<file path="config.mk">
export PLATFORM = asap7
export DESIGN_NAME = nubus_cpu_wbuf
export DESIGN_NICKNAME = d
export VERILOG_FILES = /design/src/rtl/nubus_cpu_wbuf.sv
export SDC_FILE = /design/constraint.sdc
export NUM_CORES = 1
export LEC_CHECK = 0
export ABC_AREA = 1
export CAP_MARGIN = 20
export CORE_MARGIN = 1
export CORE_UTILIZATION = 50
export CORNER = TC
export CTS_CLUSTER_SIZE = 8
export DETAILED_ROUTE_END_ITERATION = 16
export DONT_BUFFER_PORTS = 1
export GPL_TIMING_DRIVEN = 0
export PLACE_DENSITY = 0.71
export SYNTH_ARGS = -nofsm -noshare
export SYNTH_HDL_FRONTEND = slang
export SYNTH_SLANG_ARGS = --single-unit
</file>
<file path="constraint.sdc">
# times in ps, capacitances in fF
create_clock -name nub_clkn -period 430 [get_ports nub_clkn]
set_clock_uncertainty 10 [all_clocks]
set_input_delay 21.5 -clock nub_clkn [delete_from_list [all_inputs] [get_ports nub_clkn]]
set_output_delay 21.5 -clock nub_clkn [all_outputs]
set_load 5 [all_outputs]
</file>
<file path="src/rtl/nubus_cpu_wbuf.sv">
// ---------------------------------------------------------------------------
// NubusCpuWbuf : posted-write buffer between the CPU bus and the cpu_* port of
// the NuBus master.
//
// CPU writes are acknowledged as soon as they are queued in a small FIFO. The
// FIFO drains to the master strictly in order. Reads and locked accesses are
// held off until the FIFO is empty, so the master always sees CPU requests in
// program order. Read data and the read ack are passed back to the CPU.
//
// Ports
//   nub_clkn, nub_resetn          clock (rising edge) / async active-low reset
//   cpu_valid/addr/wdata/write/lock   CPU request (write==0 means read)
//   cpu_ready, cpu_rdata          one-cycle ack and read data back to the CPU
//   mst_valid/addr/wdata/write/lock   registered request to the NuBus master
//   mst_ready, mst_rdata          master ack and read data
//   wbuf_count                    number of queued posted writes (debug)
// ---------------------------------------------------------------------------
module nubus_cpu_wbuf #(
    parameter int DEPTH = 4,
    parameter int CNT_W = $clog2(DEPTH) + 1
) (
    input  logic             nub_clkn,
    input  logic             nub_resetn,
    input  logic             cpu_valid,
    input  logic [31:0]      cpu_addr,
    input  logic [31:0]      cpu_wdata,
    input  logic [3:0]       cpu_write,
    input  logic             cpu_lock,
    output logic             cpu_ready,
    output logic [31:0]      cpu_rdata,
    output logic             mst_valid,
    output logic [31:0]      mst_addr,
    output logic [31:0]      mst_wdata,
    output logic [3:0]       mst_write,
    output logic             mst_lock,
    input  logic             mst_ready,
    input  logic [31:0]      mst_rdata,
    output logic [CNT_W-1:0] wbuf_count
);

    localparam int AW = CNT_W - 1;
    localparam logic [CNT_W-1:0] FULL_CNT = CNT_W'(DEPTH);
    localparam logic [CNT_W-1:0] ONE_CNT  = {{(CNT_W-1){1'b0}}, 1'b1};

    typedef enum logic [2:0] {
        IDLE,
        WR,
        GAP,
        RD,
        LK
    } state_t;

    state_t            state_q, state_d;
    logic [CNT_W-1:0]  wrPtr_q, wrPtr_d;
    logic [CNT_W-1:0]  rdPtr_q, rdPtr_d;
    logic              mstValid_q, mstValid_d;
    logic [31:0]       mstAddr_q, mstAddr_d;
    logic [31:0]       mstWdata_q, mstWdata_d;
    logic [3:0]        mstWrite_q, mstWrite_d;
    logic              mstLock_q, mstLock_d;
    logic              cpuReady_q, cpuReady_d;
    logic [31:0]       cpuRdata_q, cpuRdata_d;

    // Each entry is {addr, wdata, strobes}.
    logic [67:0]       fifoMem [DEPTH];
    logic [67:0]       headEntry;
    logic [CNT_W-1:0]  count;
    logic              fifoFull;
    logic              fifoEmpty;
    logic              reqActive;
    logic              isWrite;
    logic              push;
    logic              pop;

    // Pointers are one bit wider than the index, so their difference is the
    // occupancy and full/empty are unambiguous. While cpu_ready is high the
    // CPU is still holding the request it just got acked for, so that request
    // must not be acted on again.
    assign count     = wrPtr_q - rdPtr_q;
    assign fifoFull  = (count == FULL_CNT);
    assign fifoEmpty = (count == '0);
    assign reqActive = cpu_valid && !cpuReady_q;
    assign isWrite   = |cpu_write;
    assign pop       = (state_q == WR) && mst_ready;
    assign push      = reqActive && isWrite && !cpu_lock && (!fifoFull || pop);
    assign headEntry = fifoMem[rdPtr_q[AW-1:0]];

    // FIFO storage; contents are don't-care until written, so no reset.
    always_ff @(posedge nub_clkn) begin
        if (push) begin
            fifoMem[wrPtr_q[AW-1:0]] <= {cpu_addr, cpu_wdata, cpu_write};
        end
    end

    // Next-state logic for the master-side FSM, the FIFO pointers and the
    // registered outputs. A write push always acks the CPU on the next cycle;
    // reads and locked accesses ack when the master completes them.
    always_comb begin
        state_d    = state_q;
        wrPtr_d    = push ? (wrPtr_q + ONE_CNT) : wrPtr_q;
        rdPtr_d    = pop  ? (rdPtr_q + ONE_CNT) : rdPtr_q;
        mstValid_d = mstValid_q;
        mstAddr_d  = mstAddr_q;
        mstWdata_d = mstWdata_q;
        mstWrite_d = mstWrite_q;
        mstLock_d  = mstLock_q;
        cpuReady_d = push;
        cpuRdata_d = cpuRdata_q;

        case (state_q)
            IDLE: begin
                if (!fifoEmpty) begin
                    state_d    = WR;
                    mstValid_d = 1'b1;
                    mstAddr_d  = headEntry[67:36];
                    mstWdata_d = headEntry[35:4];
                    mstWrite_d = headEntry[3:0];
                    mstLock_d  = 1'b0;
                end else if (reqActive && cpu_lock) begin
                    state_d    = LK;
                    mstValid_d = 1'b1;
                    mstAddr_d  = cpu_addr;
                    mstWdata_d = cpu_wdata;
                    mstWrite_d = cpu_write;
                    mstLock_d  = 1'b1;
                end else if (reqActive && !isWrite) begin
                    state_d    = RD;
                    mstValid_d = 1'b1;
                    mstAddr_d  = cpu_addr;
                    mstWdata_d = cpu_wdata;
                    mstWrite_d = 4'b0000;
                    mstLock_d  = 1'b0;
                end
            end
            WR: begin
                if (mst_ready) begin
                    state_d    = GAP;
                    mstValid_d = 1'b0;
                end
            end
            RD: begin
                if (mst_ready) begin
                    state_d    = GAP;
                    mstValid_d = 1'b0;
                    cpuReady_d = 1'b1;
                    cpuRdata_d = mst_rdata;
                end
            end
            LK: begin
                if (mst_ready) begin
                    state_d    = GAP;
                    mstValid_d = 1'b0;
                    mstLock_d  = 1'b0;
                    cpuReady_d = 1'b1;
                    if (mstWrite_q == 4'b0000) begin
                        cpuRdata_d = mst_rdata;
                    end
                end
            end
            GAP: begin
                state_d    = IDLE;
                mstValid_d = 1'b0;
            end
            default: begin
                state_d    = IDLE;
                mstValid_d = 1'b0;
            end
        endcase
    end

    // State and output registers; reset discards any queued writes and drops
    // the master request immediately.
    always_ff @(posedge nub_clkn or negedge nub_resetn) begin
        if (!nub_resetn) begin
            state_q    <= IDLE;
            wrPtr_q    <= '0;
            rdPtr_q    <= '0;
            mstValid_q <= 1'b0;
            mstAddr_q  <= '0;
            mstWdata_q <= '0;
            mstWrite_q <= '0;
            mstLock_q  <= 1'b0;
            cpuReady_q <= 1'b0;
            cpuRdata_q <= '0;
        end else begin
            state_q    <= state_d;
            wrPtr_q    <= wrPtr_d;
            rdPtr_q    <= rdPtr_d;
            mstValid_q <= mstValid_d;
            mstAddr_q  <= mstAddr_d;
            mstWdata_q <= mstWdata_d;
            mstWrite_q <= mstWrite_d;
            mstLock_q  <= mstLock_d;
            cpuReady_q <= cpuReady_d;
            cpuRdata_q <= cpuRdata_d;
        end
    end

    assign cpu_ready  = cpuReady_q;
    assign cpu_rdata  = cpuRdata_q;
    assign mst_valid  = mstValid_q;
    assign mst_addr   = mstAddr_q;
    assign mst_wdata  = mstWdata_q;
    assign mst_write  = mstWrite_q;
    assign mst_lock   = mstLock_q;
    assign wbuf_count = count;

endmodule
</file>
==> results of run 1 <==
==> cell type report <==
cell class	instances	area share, %
Multi-Input combinational cell	1568	40.9
Sequential cell	384	31.0
Timing Repair Buffer	636	12.0
Clock buffer	84	4.84
Inverter	390	4.36
Buffer	175	4.26
Tap cell	184	1.37
Tie cell	112	1.25
Clock inverter	1	0.0371
==> path summary, 6_finish.rpt <==
| kind | to | cells past startpoint |
|---|---|---|
| max in group asynchronous | mst_wdata[5]$_DFFE_PN0P_ | 6 |
| min in group asynchronous | mst_addr[5]$_DFFE_PN0P_ | 6 |
| worst min-delay path | fifoMem[0][1]$_DFFE_PP_ | 6 |
| worst min register to register | fifoMem[0][12]$_DFFE_PP_ | 3 |
| worst max register to register | fifoMem[2][33]$_DFFE_PP_ | 11 |
| worst max-delay path | fifoMem[2][33]$_DFFE_PP_ | 11 |
==> sequential cells by signal, indices dropped and copies added (netlist names) <==
signal	count
state_q	3
cpu_ready	1
mst_wdata	32
wrPtr_q	3
mst_valid	1
mst_lock	1
mst_addr	32
cpu_rdata	32
rdPtr_q	3
mst_write	4
fifoMem	272
==> layer usage <==
metal | wire [microns] | track usage (%)
M3 | 4190 | 28.2
M2 | 2940 | 30.7
M6 | 0 | 0
M4 | 1020 | 3.19
M5 | 210 | 2.36
M7 | 0 | 0
==> stage by stage <==
step,power [W],cells
6_report,0.00790,3534
3_3_place_gp,0.00614,2816
4_1_cts,0.00782,3494
2_1_floorplan,0.00566,2632
5_1_grt,0.00815,3534
3_5_place_dp,0.00619,2816
==> cell usage in the layout (no fill, tap or decap), types with 35 or more instances in the layout <==
cell type,instances
AOI22x1,69
DFFASRHQNx1,112
AO21x1,175
OAI21x1,275
DFFHQNx1,272
AND3x1,42
NAND3x1,137
OR3x1,68
BUFx6f,35
BUFx16f,50
BUFx2,747
AND2x2,72
TIEHIx1,112
NAND2x1,694
INVx1,388
==> cell families after synthesis <==
kind of cell    Yosys count  synth area share (%)
xor+xnor                 11                 0.572
compound gates          525                  18.6
other cells               1                0.0140
simple gates           1031                  32.0
buf+inv                 568                  9.89
fa+ha+maj                 1                0.0651
flops                   384                  38.9
==> power groups by stage <==
| stage | registers (W) | logic (W) | clock network, W |
|---|---|---|---|
| after detailed placement | 0.00214 | 0.00404 | 0 |
| after CTS | 0.00212 | 0.00432 | 0.00138 |
| final | 0.00212 | 0.00440 | 0.00137 |
| after global placement | 0.00214 | 0.00401 | 0 |
| after global routing | 0.00215 | 0.00459 | 0.00142 |
| after floorplan | 0.00212 | 0.00355 | 0 |
==> critical path: cells and delay by family (launching register included) <==
| family | cells | cell delay (ps) |
|---|---|---|
| buffers and inverters | 3 | 86 |
| xor gates and xnor gates | 2 | 86 |
| and+or+nand+nor | 3 | 69 |
| DFF | 1 | 58 |
| AOI/OAI and AO/OA | 2 | 45 |
| adders and majority gates | 1 | 25 |
==> repair_timing <==
action	in CTS	in global routing
endpoints found under the hold margin	493	17
pin swaps	8	7
setup buffers	11	7
setup endpoints to repair	348	305
cloned	1	0
hold buffers	583	34
==> metrics.txt, run 1 <==
final std cell area, no fill=393 sq um; Crit Path Max Fanout=19; Pre-Repair DR Iteration Count=6; CP peak stage delay=58 ps; Switch Pwr=0.00355 W; Syn Area/Cell=0.124 sq um; Gate power share=55.7%; crit start category=flip-flop; Arrival @ worst endpoint=489 ps; CTS root buf=BUFx8; hold path startpoint=cpu_write[1]; CTS tree=done; FF-to-FF setup slack=10 ps; per-cell routed wire length=2.36 microns; top cells by area in the synthesized netlist=DFFHQNx1 25%, NAND2x1 19%, DFFASRHQNx1 14%; Antenna Cells=0; Max Slew Vio Count=0; FF+latch area=122 sq um; fin crit period=420 ps; Setup CP Type=reg2reg; RR Startpoint=rdPtr_q[0]$_DFFE_PN0P_; # H-tree levels=2; clk slew on worst S/H paths=11 ps; sequential-to-total area share from yosys stat=38.9%; setup violators final=0; Final Util=63.3%; largest net degree at the start of global routing=113; # IOs=211; Tcrit/Tclk final=97.6%; main flop type after synthesis=DFFHQNx1; row count=92; Pwr Density=20100 nW/um^2; DRC violations left=0; FFs w/ async S/R, synth=29.2%; worst-path cell chain=BUFx6f > NOR2x1 > FAx1 > XOR2x2 > XNOR2x2 > AOI21x1 > NAND2x2 > BUFx6f > BUFx12f > OAI21x1 > NAND2x1; Worst Tran Pin Value=222 ps; Routed Antenna Nets=0; static leakage=314 nW; vias per inst=7.00; Die ar.=731 sq um; # clock sinks=384; Core ar.=621 sq um; maximum vdd ir drop=6150 uV; Place WS=-89.3 ps; internal power=0.00436 W; status=finished clean; Synth Cell Area=313 sq um; die width=27.0 microns; area of the multi-input gates=161 sq um; Critical-path top delay cell=DFFASRHQNx1; Mapped Cells=2521; count leader, synth=NAND2x1; sequential power share=26.9%; maximum clock frequency=2.38 GHz; worst path required time=499 ps; CTS buffer count=53; max-cap violation count=0; Starting DRT DRC Count=418; min setup slack post-route=10.4 ps; area post-placement=324 sq um; DP HPWL=5200 microns; Synth top cells by count=696 x NAND2x1, 390 x INVx1, 275 x OAI21x1, 272 x DFFHQNx1, 175 x AO21x1; deepest clock path buffer count=3; GRT Total Usage=13.3%; Skew-Pair Late Insertion Delay=102 ps; #FFs+latches synth=384; via count=24700; Post-Route Setup TNS=0 ps; Hold Fails Final Rpt=0; Max-slew headroom=30.6%; post-synth top area share=25.3%; clock power share=17.4%; RSZ-0062 raised after global routing=no; PortBufs=0; GRT overflow=0; vias in the first global route=23200; hold crit path type=in2reg; drt total wl=8360 microns; first-pass GRT wire length=12500 microns; post-synth top area cell=DFFHQNx1; most frequent CP cell=BUFx6f; initial core utilization=50.4%; WHS=4.55 ps; GPL Wtd Cong=0.580; share of layout cells above drive strength 1=29.4%; Die H=27.0 microns; Sw Ratio=44.9%; synth warn=1; Synth cell types=26; fillers=3029; area growth from synthesis to layout=25.4%; worst setup path startpoint=rdPtr_q[0]$_DFFE_PN0P_; CP Capture Type=flip-flop; Final nets=3426
Power figures use the tool's default switching activity.
==> run 2, diff against run 1 <==
CELL_PAD_IN_SITES_DETAIL_PLACEMENT = 1   (was unset)
CELL_PAD_IN_SITES_GLOBAL_PLACEMENT = 2   (was unset)
CORE_MARGIN = unset   (was 1)
CORE_UTILIZATION = 38   (was 50)
PLACE_DENSITY = 0.8   (was 0.71)
==> run 2 against run 1 <==
  * Register-to-register slack got worse by 2 ps
  * Power rose by 0.69%
  * First-iteration DRC count is 15% lower
  * Core utilization decreased by 15 points
  * Count of clock-buffer cells in the layout down 1
  * Critical path depth is 2 higher
  * Maximum frequency fell by 0.55%
  * Sequential share of layout area is 0.37 points lower
  * Setup slack worse by 2.3 ps
  * Global-route usage shrank 1.4 points
  * Combinational power rose by 2%
  * The flow now finishes with violations (hold timing, slew limit)
==> metrics.txt, run 2 (synthesis results as in run 1) <==
PortBufs=0 (unchanged); Die ar.=943 sq um (was 731 sq um); # IOs=211 (unchanged); static leakage=320 nW (was 314 nW); CP Capture Type=flip-flop (unchanged); status=finished, violations left (was finished clean); max reg flops=272 (unchanged); Antenna Cells=0 (unchanged); GPL Wtd Cong=0.550 (was 0.580); final std cell area, no fill=398 sq um (was 393 sq um); die width=30.7 microns (was 27.0 microns); Max-slew headroom=-9.08% (was 30.6%); vias per inst=6.86 (was 7.00); per-cell routed wire length=2.61 microns (was 2.36 microns); largest net degree at the start of global routing=113 (unchanged); RR Startpoint=wrPtr_q[0]$_DFFE_PN0P_ (was rdPtr_q[0]$_DFFE_PN0P_); Worst Tran Pin Value=349 ps (was 222 ps); CTS tree=done (unchanged); share of layout cells above drive strength 1=29.9% (was 29.4%); Hold Fails Final Rpt=4 (was 0); Arrival @ worst endpoint=493 ps (was 489 ps); worst-path cell chain=BUFx6f > INVx3 > NOR2x2 > FAx1 > XOR2x2 > XNOR2x2 > AOI21x1 > NAND2x2 > BUFx6f > BUFx12f > BUFx6f > OAI21x1 > NAND2x1 (was BUFx6f > NOR2x1 > FAx1 > XOR2x2 > XNOR2x2 > AOI21x1 > NAND2x2 > BUFx6f > BUFx12f > OAI21x1 > NAND2x1); Core ar.=821 sq um (was 621 sq um); Pwr Density=20000 nW/um^2 (was 20100 nW/um^2); CTS buffer count=53 (unchanged); sequential power share=26.7% (was 26.9%); max-cap violation count=0 (unchanged); WL M4=817 microns (was 1020 microns); Routed Antenna Nets=0 (unchanged); Worst Path Buf+Inv=5 (was 3); internal power=0.00435 W (was 0.00436 W); drt total wl=9480 microns (was 8360 microns); commonest non-fill, non-tap cells in the layout=750 x BUFx2, 694 x NAND2x1, 388 x INVx1 (was 747 x BUFx2, 694 x NAND2x1, 388 x INVx1); Sw Ratio=45.4% (was 44.9%); Crit Path Max Fanout=5 (was 19); maximum clock frequency=2.37 GHz (was 2.38 GHz); M3 wire len=4800 microns (was 4190 microns); most frequent CP cell=BUFx6f (unchanged); initial core utilization=38.2% (was 50.4%); GRT Total Usage=11.8% (was 13.3%); first-pass GRT wire length=13900 microns (was 12500 microns); clk slew on worst S/H paths=12 ps (was 11 ps); vias in the first global route=24300 (was 23200); area post-placement=326 sq um (was 324 sq um); fillers=5680 (was 3029); FF-to-FF setup slack=8 ps (was 10 ps); CTS root buf=BUFx8 (unchanged); deepest clock path buffer count=3 (unchanged); # H-tree levels=2 (unchanged); hold crit path type=in2async (was in2reg); Tcrit/Tclk final=98.1% (was 97.6%); CP peak stage delay=60 ps (was 58 ps); maximum vdd ir drop=6380 uV (was 6150 uV); Critical-path top delay cell=DFFASRHQNx1 (unchanged); via count=24900 (was 24700); M2 wire length=3620 microns (was 2940 microns); reg2reg path depth=13 (was 11); clock power share=17.0% (was 17.4%); Non-Filler Instances=3634 (was 3534); Top Family by Delay on Critical Path=buffers and inverters (unchanged); Switch Pwr=0.00361 W (was 0.00355 W); Starting DRT DRC Count=355 (was 418); DRC violations left=0 (unchanged); Final nets=3444 (was 3426); fin crit period=422 ps (was 420 ps); Gate power share=56.2% (was 55.7%); row count=106 (was 92); most common cell after layout, fill and taps aside=BUFx2 (unchanged); worst setup path startpoint=wrPtr_q[0]$_DFFE_PN0P_ (was rdPtr_q[0]$_DFFE_PN0P_); GRT overflow=0 (unchanged); worst path required time=501 ps (was 499 ps); failing checks=hold timing, slew limit; crit start category=flip-flop (unchanged); WHS=-5.29 ps (was 4.55 ps); Die H=30.7 microns (was 27.0 microns); # clock sinks=384 (unchanged); setup violators final=0 (unchanged); cell count after placement=2898 (was 2816); worst reg2reg path endpoint=fifoMem[0][22]$_DFFE_PP_ (was fifoMem[2][33]$_DFFE_PP_); area growth from synthesis to layout=26.9% (was 25.4%); DP HPWL=5880 microns (was 5200 microns); Skew-Pair Late Insertion Delay=102 ps (about the same); Pre-Repair DR Iteration Count=4 (was 6); Setup CP Type=reg2reg (unchanged); Max Slew Vio Count=20 (was 0)
[run 2: changes by cell type in the layout (fill, tap and decap cells not counted), moves of 2 or more]
cell / before / now
BUFx12f: 4 / 13
BUFx16f: 50 / 48
BUFx2: 747 / 750
BUFx3: 34 / 50
BUFx6f: 35 / 27
INVx8: 1 / 3
NOR2x1: 11 / 9
NOR2x2: 2 / 4
[run 2: how the worst max path moves through the flow]
stage	cells past startpoint	slack, ps	endpoint
3_5_place_dp	12	-94	fifoMem[0][32]$_DFFE_PP_
6_report	13	8	fifoMem[0][22]$_DFFE_PP_
4_1_cts	12	0.6	fifoMem[0][32]$_DFFE_PP_
3_3_place_gp	12	-92	fifoMem[0][28]$_DFFE_PP_
5_1_grt	13	-5	fifoMem[0][65]$_DFFE_PP_
2_1_floorplan	12	3	fifoMem[0][37]$_DFFE_PP_
[run 2: what timing repair did]
item                                    4_1_cts  5_1_grt
endpoints found under the setup margin      348      321
gates cloned                                  1        4
setup buffers                                13       15
hold buffers                                600       21
hold endpoints to repair                    493       11
pin swaps                                    10        6
[run 2: power groups by stage]
stage	Sequential, W	Clock [W]	Combinational, W
global placement	0.00214	0	0.00407
detailed placement	0.00215	0	0.00411
floorplan	0.00212	0	0.00355
finish	0.00213	0.00136	0.00448
global route	0.00215	0.00141	0.00469
CTS	0.00212	0.00136	0.00442
[run 2: area by class of cell]
type | count | area, sq um | share of cell area [%]
multi-input combinational | 1568 | 161 | 40.4
inverter | 390 | 17.2 | 4.32
tie | 112 | 4.90 | 1.23
timing repair buffer | 654 | 49.1 | 12.4
clock inverter | 2 | 0.292 | 0.0733
sequential | 384 | 122 | 30.6
tap | 266 | 7.76 | 1.95
clock buffer | 83 | 18.5 | 4.64
buffer | 175 | 17.4 | 4.38
[run 2: layer usage]
| layer | share of wire, % | track usage (%) |
|---|---|---|
| M2 | 38 | 26.5 |
| M3 | 51 | 25.7 |
| M4 | 8.6 | 3.17 |
| M5 | 2.5 | 1.93 |
| M6 | 0.011 | 0 |
| M7 | 0 | 0 |
[run 2: through the flow]
step	setup slack (ps)	utilization [%]	total power, W	hold slack, ps	setup TNS, ps
detailed placement	-93.7	39.7	0.00625	-2.14	-20558
floorplan	3.47	-	0.00566	-9.66	0
CTS	0.593	48.0	0.00790	-27.1	0
global placement	-92.2	39.7	0.00621	-0.981	-20145
global route	-4.90	48.5	0.00825	-7.89	-128
finish	8.03	48.5	0.00796	-5.29	0
[run 2: worst register-to-register path: stages (launching register included)]
cell         delay, ps
DFFASRHQNx1         60
BUFx6f              24
INVx3               11
NOR2x2              12
FAx1                29
XOR2x2              36
XNOR2x2             50
AOI21x1             35
NAND2x2             28
BUFx6f              25
BUFx12f             20
BUFx6f              34
OAI21x1             12
NAND2x1             16
==> run 3, diff against run 2 <==
CORE_ASPECT_RATIO = 1.2   (was unset)
==> run 3 against run 2 <==
  * The flow now finishes without violations
  * Count of clock-buffer cells in the layout shrank 1
  * Sequential share of layout area increased by 0.11 points
  * Critical path depth decreased by 1
  * Routed wire length shrank 1.6%
  * Power is 0.71% lower
  * Clock power barely moved
  * Setup slack lost 6.3 ps
  * Combinational power down 0.9%
  * Critical path type unchanged
  * Critical endpoint is now fifoMem[2][33]$_DFFE_PP_
  * Largest cell class unchanged
  * Highest routed layer is now M5
==> metrics.txt, run 3 (synthesis results as in run 1) <==
CP peak stage delay=58 ps (was 60 ps); DP HPWL=5910 microns (was 5880 microns); Starting DRT DRC Count=312 (was 355); Max Slew Vio Count=0 (was 20); most common cell after layout, fill and taps aside=BUFx2 (unchanged); status=finished clean (was finished, violations left); Pre-Repair DR Iteration Count=4 (unchanged); PortBufs=0 (unchanged); Die ar.=944 sq um (was 943 sq um); CTS root buf=BUFx8 (unchanged); CTS tree=done (unchanged); static leakage=317 nW (was 320 nW); clk slew on worst S/H paths=10 ps (was 12 ps); setup violators final=0 (unchanged); initial core utilization=38.3% (was 38.2%); Pwr Density=19900 nW/um^2 (was 20000 nW/um^2); Die H=33.5 microns (was 30.7 microns); worst-path cell chain=BUFx6f > INVx8 > BUFx12f > FAx1 > XOR2x2 > XNOR2x2 > AOI21x1 > NAND2x2 > BUFx12f > BUFx12f > OAI21x1 > NAND2x1 (was BUFx6f > INVx3 > NOR2x2 > FAx1 > XOR2x2 > XNOR2x2 > AOI21x1 > NAND2x2 > BUFx6f > BUFx12f > BUFx6f > OAI21x1 > NAND2x1); Crit Path Max Fanout=10 (was 5); vias in the first global route=24100 (was 24300); maximum vdd ir drop=7190 uV (was 6380 uV); CTS buffer count=53 (unchanged); # H-tree levels=2 (unchanged); drt total wl=9330 microns (was 9480 microns); GRT Total Usage=11.8% (about the same); fillers=5634 (was 5680); Non-Filler Instances=3626 (was 3634); GRT overflow=0 (unchanged); row count=116 (was 106); GPL Wtd Cong=0.571 (was 0.550); deepest clock path buffer count=3 (unchanged); Critical-path top delay cell=DFFASRHQNx1 (unchanged); RSZ-0062 raised after global routing=yes; Tcrit/Tclk final=99.6% (was 98.1%); commonest non-fill, non-tap cells in the layout=728 x BUFx2, 694 x NAND2x1, 387 x INVx1 (was 750 x BUFx2, 694 x NAND2x1, 388 x INVx1); max-cap violation count=0 (unchanged); largest net degree at the start of global routing=113 (unchanged); die width=28.2 microns (was 30.7 microns); hold crit path type=in2reg (was in2async); Antenna Cells=0 (unchanged); vias per inst=6.72 (was 6.86); fin crit period=428 ps (was 422 ps); Arrival @ worst endpoint=506 ps (was 493 ps); Worst Tran Pin Value=160 ps (was 349 ps); CP Capture Type=flip-flop (unchanged); DRC violations left=0 (unchanged); crit start category=flip-flop (unchanged); Core ar.=819 sq um (was 821 sq um); maximum clock frequency=2.33 GHz (was 2.37 GHz); # IOs=211 (unchanged); Max-slew headroom=50.1% (was -9.08%); # clock sinks=384 (unchanged); Design Power=0.00790 W (was 0.00796 W); Skew-Pair Late Insertion Delay=99 ps (was 102 ps); Setup CP Type=reg2reg (unchanged); cell count after placement=2923 (was 2898); FF+latch area=122 sq um (unchanged); via count=24400 (was 24900); area of the multi-input gates=161 sq um (about the same); first-pass GRT wire length=14000 microns (was 13900 microns); most frequent CP cell=BUFx12f (was BUFx6f); per-cell routed wire length=2.57 microns (was 2.61 microns); area growth from synthesis to layout=26.5% (was 26.9%); worst path required time=508 ps (was 501 ps); Hold Fails Final Rpt=0 (was 4); max reg flops=272 (unchanged); Routed Antenna Nets=0 (unchanged); Final nets=3414 (was 3444); share of layout cells above drive strength 1=29.2% (was 29.9%)
## run 3: changes by cell type in the layout (fill, tap and decap cells not counted), sizes merged
cell / change
BUF: -31
INV: -2
## run 3: critical path, delay by kind of cell, from the launching register on
family | cells | cell delay (ps)
buffers and inverters | 5 | 112
xor gates and xnor gates | 2 | 99
DFF | 1 | 58
AOI/OAI and AO/OA | 2 | 58
and+or+nand+nor | 2 | 39
adders and majority gates | 1 | 22
## run 3: cell type report
class,instances,share of cell area (%)
Buffer,177,4.62
Clock buffer,82,4.64
Inverter,390,4.34
Multi-Input combinational cell,1568,40.6
Sequential cell,384,30.7
Tap cell,291,2.14
Tie cell,112,1.24
Timing Repair Buffer,622,11.7
## run 3: report_power, final
group / total, W / switching, W / internal [W]
logic: 0.00444 / 0.00291 / 0.00153
clock network: 0.00133 / 0.000472 / 0.000861
registers: 0.00213 / 0.000199 / 0.00193
total: 0.00790 / 0.00358 / 0.00432
## run 3: worst paths after layout
kind | startpoint | endpoint | slack [ps] | cells after the start
max reg2reg | rdPtr_q[1]$_DFFE_PN0P_ | fifoMem[2][33]$_DFFE_PP_ | 2 | 12
max in group asynchronous | nub_resetn | cpu_rdata[1]$_DFFE_PN0P_ | 272 | 8
min in group asynchronous | nub_resetn | mst_addr[5]$_DFFE_PN0P_ | 15 | 7
min reg2reg | fifoMem[2][21]$_DFFE_PP_ | fifoMem[2][21]$_DFFE_PP_ | 53 | 3
min | cpu_wdata[18] | fifoMem[2][22]$_DFFE_PP_ | 6 | 6
max | rdPtr_q[1]$_DFFE_PN0P_ | fifoMem[2][33]$_DFFE_PP_ | 2 | 12
## run 3: stage by stage
stage	area (sq um)	util, %	setup TNS (ps)	setup slack [ps]	hold WS (ps)
2_1_floorplan	318	-	0	3.47	-9.66
3_3_place_gp	327	39.9	-19368	-92.1	-4.29
3_5_place_dp	327	39.9	-19682	-93.1	-4.49
4_1_cts	394	48.1	0	0.372	0.105
5_1_grt	396	48.4	-89.8	-5.59	0.529
6_report	396	48.4	0	1.71	5.60
## run 3: timing repair
item	4_1_cts	5_1_grt
pin swaps	9	23
cloned	1	0
setup buffers	13	4
endpoints found under the setup margin	348	305
hold endpoints to repair	493	7
hold buffers	602	1
## run 3: layer usage
layer | routed length (microns) | track usage, % | up-vias
M1 | - | - | 9320
M2 | 3500 | 25.9 | 13800
M3 | 4880 | 26.4 | 1067
M4 | 729 | 2.79 | 197
M5 | 216 | 1.91 | 0
M6 | 0 | 0 | 0
M7 | 0 | 0 | -
